<file path="config.mk">
export PLATFORM = ihp-sg13g2
export DESIGN_NAME = jk_pattern_detector
export DESIGN_NICKNAME = d
export VERILOG_FILES = /design/src/rtl/jk_pkg.sv /design/src/rtl/jk_ff.sv /design/src/rtl/jk_pattern_detector.sv
export SDC_FILE = /design/constraint.sdc
export NUM_CORES = 1
export LEC_CHECK = 0
export CORE_AREA = 20 20 83 86
export DETAILED_ROUTE_END_ITERATION = 8
export DIE_AREA = 0 0 103 106
export DONT_BUFFER_PORTS = 1
export GPL_TIMING_DRIVEN = 0
export SYNTH_ARGS = -nofsm -noshare
export SYNTH_HDL_FRONTEND = slang
export SYNTH_SLANG_ARGS = --single-unit
</file>
<file path="constraint.sdc">
create_clock -name CLK -period 2.8 [get_ports CLK]
set_input_delay 0.14 -clock CLK [delete_from_list [all_inputs] [get_ports CLK]]
set_output_delay 0.14 -clock CLK [all_outputs]
set_load 0.03 [all_outputs]
</file>
<file path="src/rtl/jk_pkg.sv">
// Shared constants and elaboration-time helpers for the JK pattern detector.
// The failure function is only ever evaluated on constants to build the next-state table.
package jk_pkg;

  localparam int MAX_N   = 8;
  localparam int CNT_MAX = 255;

  function automatic int clog2(input int v);
    int r;
    r = 0;
    while ((1 << r) < v) r++;
    return r;
  endfunction

  // Longest proper pattern prefix that ends the stream "first k pattern bits, then x".
  function automatic int fail_next(input logic [MAX_N-1:0] pattern, input int n,
                                   input int k, input logic x);
    int   best;
    int   t;
    logic ok;
    logic sb;
    best = 0;
    for (int j = 1; j <= n; j++) begin
      if (j <= k) begin
        ok = 1'b1;
        for (int i = 0; i < j; i++) begin
          t  = k + 1 - j + i;
          sb = x;
          if (t < k) sb = pattern[n-1-t];
          if (sb != pattern[n-1-i]) ok = 1'b0;
        end
        if (ok) best = j;
      end
    end
    return best;
  endfunction

  function automatic int next_state(input logic [MAX_N-1:0] pattern, input int n,
                                    input bit overlap, input int k, input logic x);
    int r;
    if (k < n)
      r = (x == pattern[n-1-k]) ? k + 1 : fail_next(pattern, n, k, x);
    else if (overlap)
      r = fail_next(pattern, n, n, x);
    else
      r = (x == pattern[n-1]) ? 1 : 0;
    return r;
  endfunction

endpackage

</file>
<file path="src/rtl/jk_ff.sv">
// JK flip-flop: hold / reset / set / toggle on the rising edge, async clear to 0.
// Latency: one edge; backpressure: none.
module jk_ff (
  input  logic J,
  input  logic K,
  input  logic CLK,
  input  logic RESET_N,
  output logic Q
);

  always_ff @(posedge CLK or negedge RESET_N) begin
    if (!RESET_N) begin
      Q <= 1'b0;
    end else begin
      case ({J, K})
        2'b00:   Q <= Q;
        2'b01:   Q <= 1'b0;
        2'b10:   Q <= 1'b1;
        default: Q <= ~Q;
      endcase
    end
  end

endmodule

</file>
<file path="src/rtl/jk_pattern_detector.sv">
// Serial N-bit pattern detector (MSB first) on a JK-flop state register, with match counter.
// Latency: F one edge after the last pattern bit; backpressure: none, en=0 freezes everything.
module jk_pattern_detector
  import jk_pkg::*;
#(
  parameter int               N       = 4,
  parameter logic [MAX_N-1:0] PATTERN = 8'b0000_1011,
  parameter bit               OVERLAP = 1'b1,
  parameter int               CNT_W   = clog2(CNT_MAX + 1),
  localparam int              SW      = clog2(N + 1)
) (
  input  logic             CLK,
  input  logic             RESET_N,
  input  logic             x,
  input  logic             en,
  input  logic             clr_cnt,
  output logic             F,
  output logic [SW-1:0]    S,
  output logic [CNT_W-1:0] match_cnt,
  output logic             cnt_sat
);

  if (N < 2 || N > MAX_N) begin : g_bad_n
    $error("jk_pattern_detector: N must be in 2..8");
  end
  if ((PATTERN >> N) != '0) begin : g_bad_pattern
    $error("jk_pattern_detector: PATTERN is wider than N");
  end

  logic [SW-1:0] nxt0 [N+1];
  logic [SW-1:0] nxt1 [N+1];
  logic [SW-1:0] nxt;
  logic [SW-1:0] d;
  logic [SW-1:0] j_in;
  logic [SW-1:0] k_in;
  logic          hit;

  // Whole transition table is constant; only the lookup is real logic.
  for (genvar k = 0; k <= N; k++) begin : g_tbl
    assign nxt0[k] = SW'(next_state(PATTERN, N, OVERLAP, k, 1'b0));
    assign nxt1[k] = SW'(next_state(PATTERN, N, OVERLAP, k, 1'b1));
  end

  always_comb begin
    nxt = '0;
    for (int k = 0; k <= N; k++) begin
      if (S == SW'(k)) nxt = x ? nxt1[k] : nxt0[k];
    end
  end

  assign d    = en ? nxt : S;
  assign j_in = ~S & d;
  assign k_in = S & ~d;

  for (genvar i = 0; i < SW; i++) begin : g_state
    jk_ff u_ff (
      .J       (j_in[i]),
      .K       (k_in[i]),
      .CLK     (CLK),
      .RESET_N (RESET_N),
      .Q       (S[i])
    );
  end

  assign F       = (S == SW'(N));
  assign hit     = en & (nxt == SW'(N));
  assign cnt_sat = &match_cnt;

  always_ff @(posedge CLK or negedge RESET_N) begin
    if (!RESET_N) begin
      match_cnt <= '0;
    end else if (clr_cnt) begin
      match_cnt <= '0;
    end else if (hit && !cnt_sat) begin
      match_cnt <= match_cnt + CNT_W'(1);
    end
  end

endmodule

</file>
After elaboration in Yosys (flattened, before gate mapping)
Index checks and enable logic that the tools add are counted.
Cells by class
  reductions and logical operators: 8
  equality and inequality tests: 11
  mux-type cells: 15
  add/sub/neg operators: 1
  bitwise operators: 8
Operators by type and width (number)
  8-bit 2-to-1 mux: 2
  3-bit 2-to-1 mux: 5
  1-bit one-hot mux with 3 select lines: 3
  8-bit by 1-bit adder with 8-bit output, second input constant: 1
  8-bit AND reduction: 1
  3-bit bitwise AND: 2
  2-bit by 1-bit equality test with 1-bit output, second input constant: 3
  2-bit equality test, second input constant: 3
  3-bit by 2-bit equality test with 1-bit output, second input constant: 2
  3-bit equality test, second input constant: 2
  2-bit zero test: 3
  2-bit 2-to-1 mux: 3
  3-bit inverter: 2
  3-bit by 1-bit equality test with 1-bit output, second input constant: 1
  3-bit zero test: 1
  1-bit inverter: 3
  1-bit 2-to-1 mux: 2
  2-bit nonzero test: 1
  1-bit bitwise AND: 1
  1-bit logical AND: 1
  1-bit zero test: 1
Word-level totals
  input bits: 5
  register bits: 11
  logic and storage cells: 47
  output and inout bits: 13

Depth between registers and ports, before layout
Gate-level depths: netlist of run 1.
  depth in word-level cells: 11
  depth in mapped cells: 4
  depth with buffers taken out: 4

Modules after synthesis
A second synthesis of run 1 with hierarchy kept.
Unflattened totals
  cell total of the unflattened synthesis: 74
  area, all modules: 1170.3 µm²
By module, submodules not included
  jk_pattern_detector: times used 1, area an instance 947.1 µm², cells an instance 65, seq. area each 391.9 µm²
  jk_ff: times used 3, area an instance 74.4 µm², cells an instance 3, seq. area each 49.0 µm²

Least setup slack after synthesis of run 1
OpenSTA, ideal clock, no wires.
  path kind: register to register
  start: register match_cnt[7]
  end: register match_cnt[1]
  path buffers: 0
  stages on the path, launching flop included: 5
  data arrival time: 970 ps
  period minus slack after synthesis: 1098 ps
  path slack: 1702 ps
  required time: 2673 ps
  library setup time: 127 ps
  cell sequence: dfrbpq_1 -> nand4_1 -> nor2_1 -> nor3_1 -> o21ai_1
Between the ends
  longest elaborated chain between the ends: 4
Ends and longest elaborated chain
  start: declaration: line jk_pattern_detector.sv:19  | output logic [CNT_W-1:0] match_cnt,
  start signal: assignment: line jk_pattern_detector.sv:75  | match_cnt <= match_cnt + CNT_W'(1);
  8-bit AND reduction: line jk_pattern_detector.sv:67  | assign cnt_sat = &match_cnt;
  via cnt_sat: line jk_pattern_detector.sv:20  | output logic cnt_sat
  1-bit zero test: line jk_pattern_detector.sv:74  | end else if (hit && !cnt_sat) begin
  1-bit logical AND: line jk_pattern_detector.sv:74
  2-bit nonzero test (no line)
The timed path passes the listed nets, and every way through them passes these cells.
A chain may end at the register's enable or synchronous reset.

Worst setup path after layout of run 1
  start: register match_cnt[6]
  end: register match_cnt[0]
Same word-level chain as after synthesis.

==> results.ini, run 1 <==
[cts]
clk_latency_ns = 0.16
h-tree-depth = 1
ctsResizeCount = 0
ctsHoldBuffers = 0
cts_buffer_depth = 2
cts_buffers = 3
cts_setup_buffers = 0
cts_root_buf = buf_2
cts_sinks = 11
clk_pin_slew_worst_paths_ns = 0.06
cts_tree = built

[timing]
worst_pin_slew_ns = 0.372
setup_viol = 0
rsz0062_at_grt = false
fin_skew_ns = 0.000632
slew_violations = 0
timing.final.crit_period_ns = 1.25
hold_viol_final = 0
fin_crit_sh = 0.446
drv_fanout = 0
slew_headroom = 0.852
setup_tns_ns = 0
timing.fmax_mhz = 802

[die]
start_util = 0.288
ioPinCount = 18
dieWidth_um = 103
rows = 16
core_area_sq_mm = 0.00377
n_tap_cell = 0
die_area_sq_mm = 0.0109
die_h_um = 106

[drt]
wl_metal2_mm = 1.04
route.metal3.wl_um = 854
wirelength_mm = 1.91
num_vias = 470
post_drt_wl_per_cell_um = 25.1
viasPerCell = 6.18
drc = 0
ant_nets = 0
dr_wl_metal4_um = 11
first_pass_iters = 3
drt-initial-drc-count = 11

[logic_synthesis]
synth_top_flop_cell = dfrbpq_1
synth-seq-area-share = 0.495
synth.most_common_cell = dfrbpq_1
synthCells = 71
syn-num-nets = 76
synthTopCellsByCount = dfrbpq_1, o21ai_1, nand2b_1, nor3_1
synth_cell_type_count = 19
synth_top_area_cell = dfrbpq_1
syn-cell-area_sq_mm = 0.00109
yosys.area.top_type_share = 0.495
ys.warnings.count = 1
avgSynthCellArea_sq_um = 15.3
yosys-top-cells-area = dfrbpq_1, o21ai_1, nand2b_1
synth-seq-cells = 11

[power_and_ir_drop]
p_clk_frac = 0.153
p_seq_frac = 0.701
leakage_nw = 167
irDropWorstVdd_v = 0.000749
swShare = 0.225
combPwrFrac = 0.146
power_density_mw_per_mm2 = 311
switchingPower_uw = 78.9
finalPower_uw = 351
p_int_uw = 272

[global_routing]
grt_pass1_wl_mm = 3.13
grt_overflow_total = 0
antenna_found_initial = 0
track_usage = 0.0274
grt_max_degree = 12
grt_pass1_vias = 470

[layout]
syn2layout_area_growth_pct = 3.67
diodes = 0
layout-drive-gt1-share = 0.0789
fillers = 260
nets = 82

[worst_setup_path]
crit_path_cell_trace = nand4_1 > nor2_1 > o21ai_1 > a21oi_1
required_ns = 2.84
path_class = flip-flop to flip-flop
start_kind = flip-flop
cp-end-kind = flip-flop
critPathTopFamily = simple AND/OR/NAND/NOR gates
timing.critical_path.buf_inv = 0
crit_arrival_ns = 1.29
worstPathMaxFanout = 5
critPathMaxStageDelay_ns = 0.36
cp_slowest_cell = nor2_1

[place]
place.port_buffers = 0
dp_hpwl_mm = 1.55
gp_congestion = 0.487

[flow_run]
cap_violations = 0

[min_path]
hold_path.class = input pin to flip-flop

[status]
status = finished, final reports clean

per-layer routing:
layer,part of all wire,GRT usage
Metal4,0.0058,0
Metal5,0,0
Metal2,0.55,0.0749
Metal3,0.45,0.0398
path summary, 6_finish.rpt:
kind	startpoint	endpoint	slack [ns]	cells after the start
worst max-delay path	match_cnt[6]	match_cnt[0]	1.55	4
worst min-delay path	en	g_state[1].u_ff.Q	0.04	1
worst max register to register	match_cnt[6]	match_cnt[0]	1.55	4
worst min register to register	g_state[1].u_ff.Q	g_state[1].u_ff.Q	0.35	2
max in group asynchronous	RESET_N	match_cnt[3]	2.71	0
min in group asynchronous	RESET_N	g_state[2].u_ff.Q	0.07	0
power by group through the flow:
stage,clock (mW),combinational (mW),sequential [mW]
after floorplan,0,0.0456,0.247
after global placement,0,0.0509,0.250
after detailed placement,0,0.0517,0.250
after CTS,0.0561,0.0524,0.246
after global routing,0.0629,0.0576,0.248
final,0.0537,0.0513,0.246
kinds of logic (layout without fill, tap and decap cells):
family | Yosys count | after routing | synth area share
and+or+nand+nor | 37 | 37 | 0.337
buffers and inverters | 9 | 14 | 0.0517
AOI/OAI and AO/OA | 14 | 14 | 0.117
DFF | 11 | 11 | 0.495
sequential cells by signal, indices dropped and copies added (netlist names):
signal,flops
match_cnt,8
g_state.u_ff.Q,3
final cells by class:
| cell class | instances | area (sq um) | share of cell area |
|---|---|---|---|
| buffer | 4 | 29.0 | 0.0257 |
| clock buffer | 3 | 27.2 | 0.0241 |
| clock inverter | 1 | 5.44 | 0.00482 |
| inverter | 5 | 27.2 | 0.0241 |
| multi-input combinational | 51 | 494 | 0.437 |
| sequential | 11 | 539 | 0.477 |
| timing repair buffer | 1 | 7.26 | 0.00643 |
placed cells by master (no fill, tap or decap):
cell type  count
a21oi_1        4
and2_1         1
and3_1         2
and4_1         1
buf_1          5
buf_2          3
dfrbpq_1      11
inv_1          6
nand2_1        5
nand2b_1       7
nand3_1        1
nand3b_1       1
nand4_1        2
nor2_1         4
nor3_1         7
nor3_2         2
o21ai_1       10
or2_1          1
or2_2          1
or4_1          2
metrics by stage:
stage	std cells	util	hold WS, ns	setup slack (ns)	area, sq um
finish	76	0.299	0.0426	1.55	1130
global placement	71	0.288	0.220	1.54	1090
floorplan	71	-	0.214	1.70	1090
detailed placement	72	0.290	0.218	1.53	1100
CTS	76	0.299	0.0368	1.51	1130
global route	76	0.299	0.0303	1.40	1130
Note: power is estimated with default switching activity, not from simulation.
==> inputs of run 2 (changes only) <==
- ABC_AREA: not set -> 1
- clock period: 2.8 -> 1.2 ns (I/O delays scaled with it)
==> results.ini, run 2 <==
[logic_synthesis]
ys.warnings.count = 1  ; unchanged
synth_top_area_cell = dfrbpq_1
synth_cell_type_count = 14  ; -5
syn-num-nets = 89  ; +17%
avgSynthCellArea_sq_um = 13.6  ; -12%
synth.most_common_cell = nand2_1
synthCells = 84  ; +18%
yosys.area.top_type_share = 0.473  ; -0.0221
synth-seq-cells = 11  ; unchanged
synth_top_flop_cell = dfrbpq_1
syn-cell-area_sq_mm = 0.00114  ; +4.7%
yosys-top-cells-area = dfrbpq_1, nand2_1, nand3_1
synthTopCellsByCount = nand2_1, inv_1, dfrbpq_1
synth-seq-area-share = 0.473  ; -0.0221

[layout]
top_regs = match_cnt (8), g_state.u_ff.Q (3)
final_common_cell = nand2_1
finish.instance_area_sq_mm = 0.00128  ; +13%
diodes = 0  ; unchanged
layout_common_cells = nand2_1, inv_1, nand3_1
fin_cells = 96  ; +26%
syn2layout_area_growth_pct = 11.9
largest_reg_flops = 8  ; unchanged
multi_input_area_sq_um = 499  ; +1.1%
regMostFlops = match_cnt
nets = 102  ; +24%
fillers = 252  ; -3.1%
layout-drive-gt1-share = 0.167  ; +0.0877
register_area_sq_um = 546  ; +1.3%

[worst_setup_path]
crit_path_cell_trace = nand2_2 > nor3_2 > nand4_1 > buf_1 > inv_2
cp-end-kind = output pin
start_kind = flip-flop
r2r-start = match_cnt[0]
path_class = flip-flop to output pin
reg2reg_slack_ns = 0.14  ; -1.41 ns
worstPathMaxFanout = 6  ; +1
critPathTopFamily = simple AND/OR/NAND/NOR gates
cp_slowest_cell = dfrbpq_2
critPathLaunch = match_cnt[0]
timing.critical_path.buf_inv = 2  ; +2
critPathMaxStageDelay_ns = 0.28  ; -0.08 ns
reg2reg_depth = 7  ; +3
required_ns = 1.14  ; -1.70 ns
rr_endpoint = match_cnt[5]
crit_arrival_ns = 1.02  ; -0.27 ns

[flow_run]
cap_violations = 0  ; unchanged

[cts]
clk_pin_slew_worst_paths_ns = 0.07  ; about the same
h-tree-depth = 1  ; unchanged
cts_sinks = 11  ; unchanged
clk_latency_ns = 0.17  ; about the same
cts_buffers = 3  ; unchanged
cts_root_buf = buf_2
cts_tree = built
cts_buffer_depth = 2  ; unchanged

[die]
die_area_sq_mm = 0.0109  ; unchanged
die_h_um = 106  ; unchanged
dieWidth_um = 103  ; unchanged
n_tap_cell = 0  ; unchanged
ioPinCount = 18  ; unchanged
rows = 16  ; unchanged
core_area_sq_mm = 0.00377  ; unchanged
start_util = 0.302  ; +0.0135

[timing]
rsz0062_at_grt = false
timing.final.crit_period_ns = 1.08
setup_viol = 0  ; unchanged
fin_crit_sh = 0.896
slew_violations = 0  ; unchanged
slew_headroom = 0.828  ; -0.0239
drv_fanout = 0  ; unchanged
timing.fmax_mhz = 930
fin_skew_ns = 0.00361  ; +0.00297 ns
hold_viol_final = 0  ; unchanged
worst_pin_slew_ns = 0.432  ; +0.0599 ns
whs_ns = 0.0179  ; -0.0246 ns

[place]
dp_hpwl_mm = 1.67  ; +8.0%
placed_cells = 85  ; +18%
gp_congestion = 0.525  ; +7.8%
post_dp_cell_area_sq_mm = 0.00115  ; +4.6%
place.port_buffers = 0  ; unchanged

[min_path]
hold_depth = 3  ; +2
min-delay-start = clr_cnt
hold_path.class = input pin to flip-flop
hold_end = match_cnt[0]

[power_and_ir_drop]
power_density_mw_per_mm2 = 558  ; +80%
finalPower_uw = 712  ; +100%
leakage_nw = 159  ; -4.5%
irDropWorstVdd_v = 0.00309  ; +310%

[drt]
post_drt_wl_per_cell_um = 23.6  ; -5.9%
first_pass_iters = 4  ; +1
drt-initial-drc-count = 38  ; +27
wirelength_mm = 2.27  ; +19%
num_vias = 562  ; +20%
ant_nets = 0  ; unchanged
drc = 0  ; unchanged
viasPerCell = 5.85  ; -5.3%

[global_routing]
grt_pass1_wl_mm = 3.69  ; +18%
antenna_found_initial = 0  ; unchanged
grt_max_degree = 12  ; unchanged
grt_pass1_vias = 581  ; +24%
grt_overflow_total = 0  ; unchanged
track_usage = 0.0319  ; +0.00453

[status]
status = finished, final reports clean

==> run 2: logic make-up after synthesis <==
logic type / after synthesis / share of synthesized area
compound gates: 8 / 0.0637
flops: 11 / 0.473
simple gates: 48 / 0.374
buf+inv: 17 / 0.0892
==> run 2: what timing repair did <==
| action | in CTS | in global routing |
|---|---|---|
| hold buffers | 4 | 0 |
| endpoints found under the hold margin | 14 | 0 |
| endpoints found under the setup margin | 5 | 9 |
| gates resized for setup | 1 | 4 |
| pin swaps | 1 | 1 |
| setup buffers | 2 | 0 |
==> run 2: layout make-up <==
| class | instances | share of cell area |
|---|---|---|
| clock buffer | 3 | 0.0213 |
| clock inverter | 1 | 0.00427 |
| buffer | 3 | 0.0171 |
| inverter | 14 | 0.0640 |
| timing repair buffer | 8 | 0.0740 |
| sequential | 11 | 0.428 |
| multi-input combinational | 56 | 0.391 |
==> run 2: how the worst max path moves through the flow <==
stage	endpoint	cells past startpoint
after detailed placement	match_cnt[3]	7
after CTS	cnt_sat	5
after global placement	match_cnt[1]	7
after global routing	cnt_sat	5
final	cnt_sat	5
after floorplan	match_cnt[1]	7
==> run 2: per-layer routing <==
layer   share of wire  GRT usage  wire (um)
Metal2           0.49     0.0745       1120
Metal3           0.50     0.0556       1130
Metal4         0.0093          0         21
Metal5              0          0          0
==> run 2: through the flow <==
step | utilization | TNS (ns) | setup WS [ns]
2_1_floorplan | - | 0 | 0.169
3_3_place_gp | 0.302 | 0 | 0.0167
3_5_place_dp | 0.304 | -0.0670 | -0.0207
4_1_cts | 0.334 | 0 | 0.000586
5_1_grt | 0.338 | 0 | 0.00856
6_report | 0.338 | 0 | 0.125
==> run 2: where the power goes <==
group          switching [mW]  internal [mW]
sequential             0.0134          0.509
combinational          0.0348         0.0221
clock                  0.0806         0.0526
total                   0.129          0.583
==> run 2: worst reg2reg max path, delay by kind of cell (launching register included) <==
family	cells	stage delay, ns
AND/OR/NAND/NOR	4	0.41
flip-flops	1	0.28
buffers and inverters	2	0.21
AO/OA/AOI/OAI	1	0.06
==> inputs of run 3 (changes only) <==
- ABC_AREA: 1 -> not set
==> results.ini, run 3 (same netlist as run 1, synthesis figures left out) <==
[worst_setup_path]
start_kind = flip-flop
required_ns = 1.25  ; +0.11 ns
cp-end-kind = flip-flop
worstPathMaxFanout = 5  ; -1
crit_arrival_ns = 1.14  ; +0.12 ns
path_class = flip-flop to flip-flop

[die]
core_area_sq_mm = 0.00377  ; unchanged
n_tap_cell = 0  ; unchanged
dieWidth_um = 103  ; unchanged
start_util = 0.288  ; -0.0135
rows = 16  ; unchanged
die_area_sq_mm = 0.0109  ; unchanged
ioPinCount = 18  ; unchanged
die_h_um = 106  ; unchanged

[power_and_ir_drop]
switchingPower_uw = 190  ; +47%
power_density_mw_per_mm2 = 675  ; +21%
p_clk_frac = 0.150  ; -0.037
p_int_uw = 643  ; +10%
finalPower_uw = 833  ; +17%
irDropWorstVdd_v = 0.00255  ; -18%
p_seq_frac = 0.690  ; -0.043
leakage_nw = 161  ; +1.2%
combPwrFrac = 0.160  ; +0.080
swShare = 0.228  ; +0.0471

[place]
gp_congestion = 0.487  ; -7.3%
placed_cells = 72  ; -15%
place.port_buffers = 0  ; unchanged
dp_hpwl_mm = 1.55  ; -7.4%
post_dp_cell_area_sq_mm = 0.00110  ; -4.4%

[global_routing]
track_usage = 0.0280  ; -0.00385
grt_pass1_vias = 483  ; -17%
antenna_found_initial = 0  ; unchanged
grt_max_degree = 12  ; unchanged
grt_pass1_wl_mm = 3.23  ; -13%
grt_overflow_total = 0  ; unchanged

[min_path]
hold_path.class = input pin to flip-flop

[layout]
diodes = 0  ; unchanged
regMostFlops = match_cnt
fillers = 258  ; +2.4%
nets = 90  ; -12%
finish.instance_area_sq_mm = 0.00123  ; -3.3%
syn2layout_area_growth_pct = 13.3
fin_cells = 84  ; -13%
largest_reg_flops = 8  ; unchanged
layout-drive-gt1-share = 0.131  ; -0.0357
postLayoutCoreUtil = 0.327  ; -0.0111
final_common_cell = o21ai_1
top_regs = match_cnt (8), g_state.u_ff.Q (3)
layout_common_cells = o21ai_1, buf_1, nand2b_1, nor3_1, dfrbpq_1

[cts]
clk_pin_slew_worst_paths_ns = 0.06  ; about the same
cts_sinks = 11  ; unchanged
h-tree-depth = 1  ; unchanged
cts_tree = built
cts_buffers = 3  ; unchanged
cts_root_buf = buf_2
cts_buffer_depth = 2  ; unchanged
clk_latency_ns = 0.16  ; about the same

[timing]
worst_pin_slew_ns = 0.280  ; -0.152 ns
slew_headroom = 0.888  ; +0.0606
setup_viol = 0  ; unchanged
timing.fmax_mhz = 920  ; -1.1%
fin_crit_sh = 0.906  ; +0.0104
setup_tns_ns = 0  ; unchanged
slew_violations = 0  ; unchanged
hold_viol_final = 0  ; unchanged
rsz0062_at_grt = false
timing.final.crit_period_ns = 1.09  ; +0.0124 ns
fin_skew_ns = 0.0000600  ; -0.00355 ns
drv_fanout = 0  ; unchanged

[drt]
drt-initial-drc-count = 15  ; -61%
post_drt_wl_per_cell_um = 24.1  ; +2.0%
first_pass_iters = 4  ; unchanged
num_vias = 488  ; -13%
viasPerCell = 5.81  ; -0.76%
drc = 0  ; unchanged
ant_nets = 0  ; unchanged
wirelength_mm = 2.02  ; -11%

[status]
status = finished, final reports clean

[flow_run]
cap_violations = 0  ; unchanged

## run 3: per-stage QoR
step	worst slack (ns)	hold WS (ns)
2_1_floorplan	0.102	0.134
4_1_cts	0.0171	0.00281
5_1_grt	0.0177	0.0211
3_5_place_dp	-0.0688	0.138
6_report	0.113	0.0384
3_3_place_gp	-0.0591	0.140
## run 3: power groups by stage
stage          combinational (mW)  clock [mW]  sequential, mW
2_1_floorplan               0.106           0           0.576
3_3_place_gp                0.119           0           0.583
3_5_place_dp                0.121           0           0.584
4_1_cts                     0.133       0.131           0.574
5_1_grt                     0.150       0.147           0.579
6_report                    0.134       0.125           0.575
## run 3: layout make-up
| type | count | area (sq um) | share of cell area |
|---|---|---|---|
| Sequential cell | 11 | 546 | 0.443 |
| Multi-Input combinational cell | 51 | 497 | 0.403 |
| Timing Repair Buffer | 9 | 102 | 0.0824 |
| Buffer | 4 | 29.0 | 0.0235 |
| Clock buffer | 3 | 27.2 | 0.0221 |
| Inverter | 5 | 27.2 | 0.0221 |
| Clock inverter | 1 | 5.44 | 0.00441 |
## run 3: worst max-delay path, cell delays in order (launching register included)
cell	delay, ns
dfrbpq_2	0.27
nand4_1	0.14
buf_1	0.12
or4_1	0.26
nor3_1	0.14
nor3_2	0.05
## run 3: worst paths after layout
check,start,endpoint,slack [ns],depth (start not counted)
min in group asynchronous,RESET_N,match_cnt[6],0.46,1
max in group asynchronous,RESET_N,g_state[1].u_ff.Q,0.45,2
worst min register to register,g_state[1].u_ff.Q,g_state[1].u_ff.Q,0.35,2
worst max-delay path,match_cnt[3],match_cnt[6],0.11,5
worst min-delay path,en,g_state[0].u_ff.Q,0.04,3
worst max register to register,match_cnt[3],match_cnt[6],0.11,5
## run 3: metal layers
| layer | global-route usage | up-vias | wire length [um] |
|---|---|---|---|
| Metal5 | 0 | - | 0 |
| Metal4 | 0 | 0 | 39 |
| Metal3 | 0.0415 | 7 | 872 |
| Metal2 | 0.0759 | 200 | 1110 |
| Metal1 | - | 281 | - |
## run 3: what timing repair did
item	4_1_cts	5_1_grt
endpoints found under the setup margin	2	5
setup buffers	0	3
pin swaps	0	2
hold buffers	3	1
gates resized for setup	1	4
hold endpoints to repair	14	1
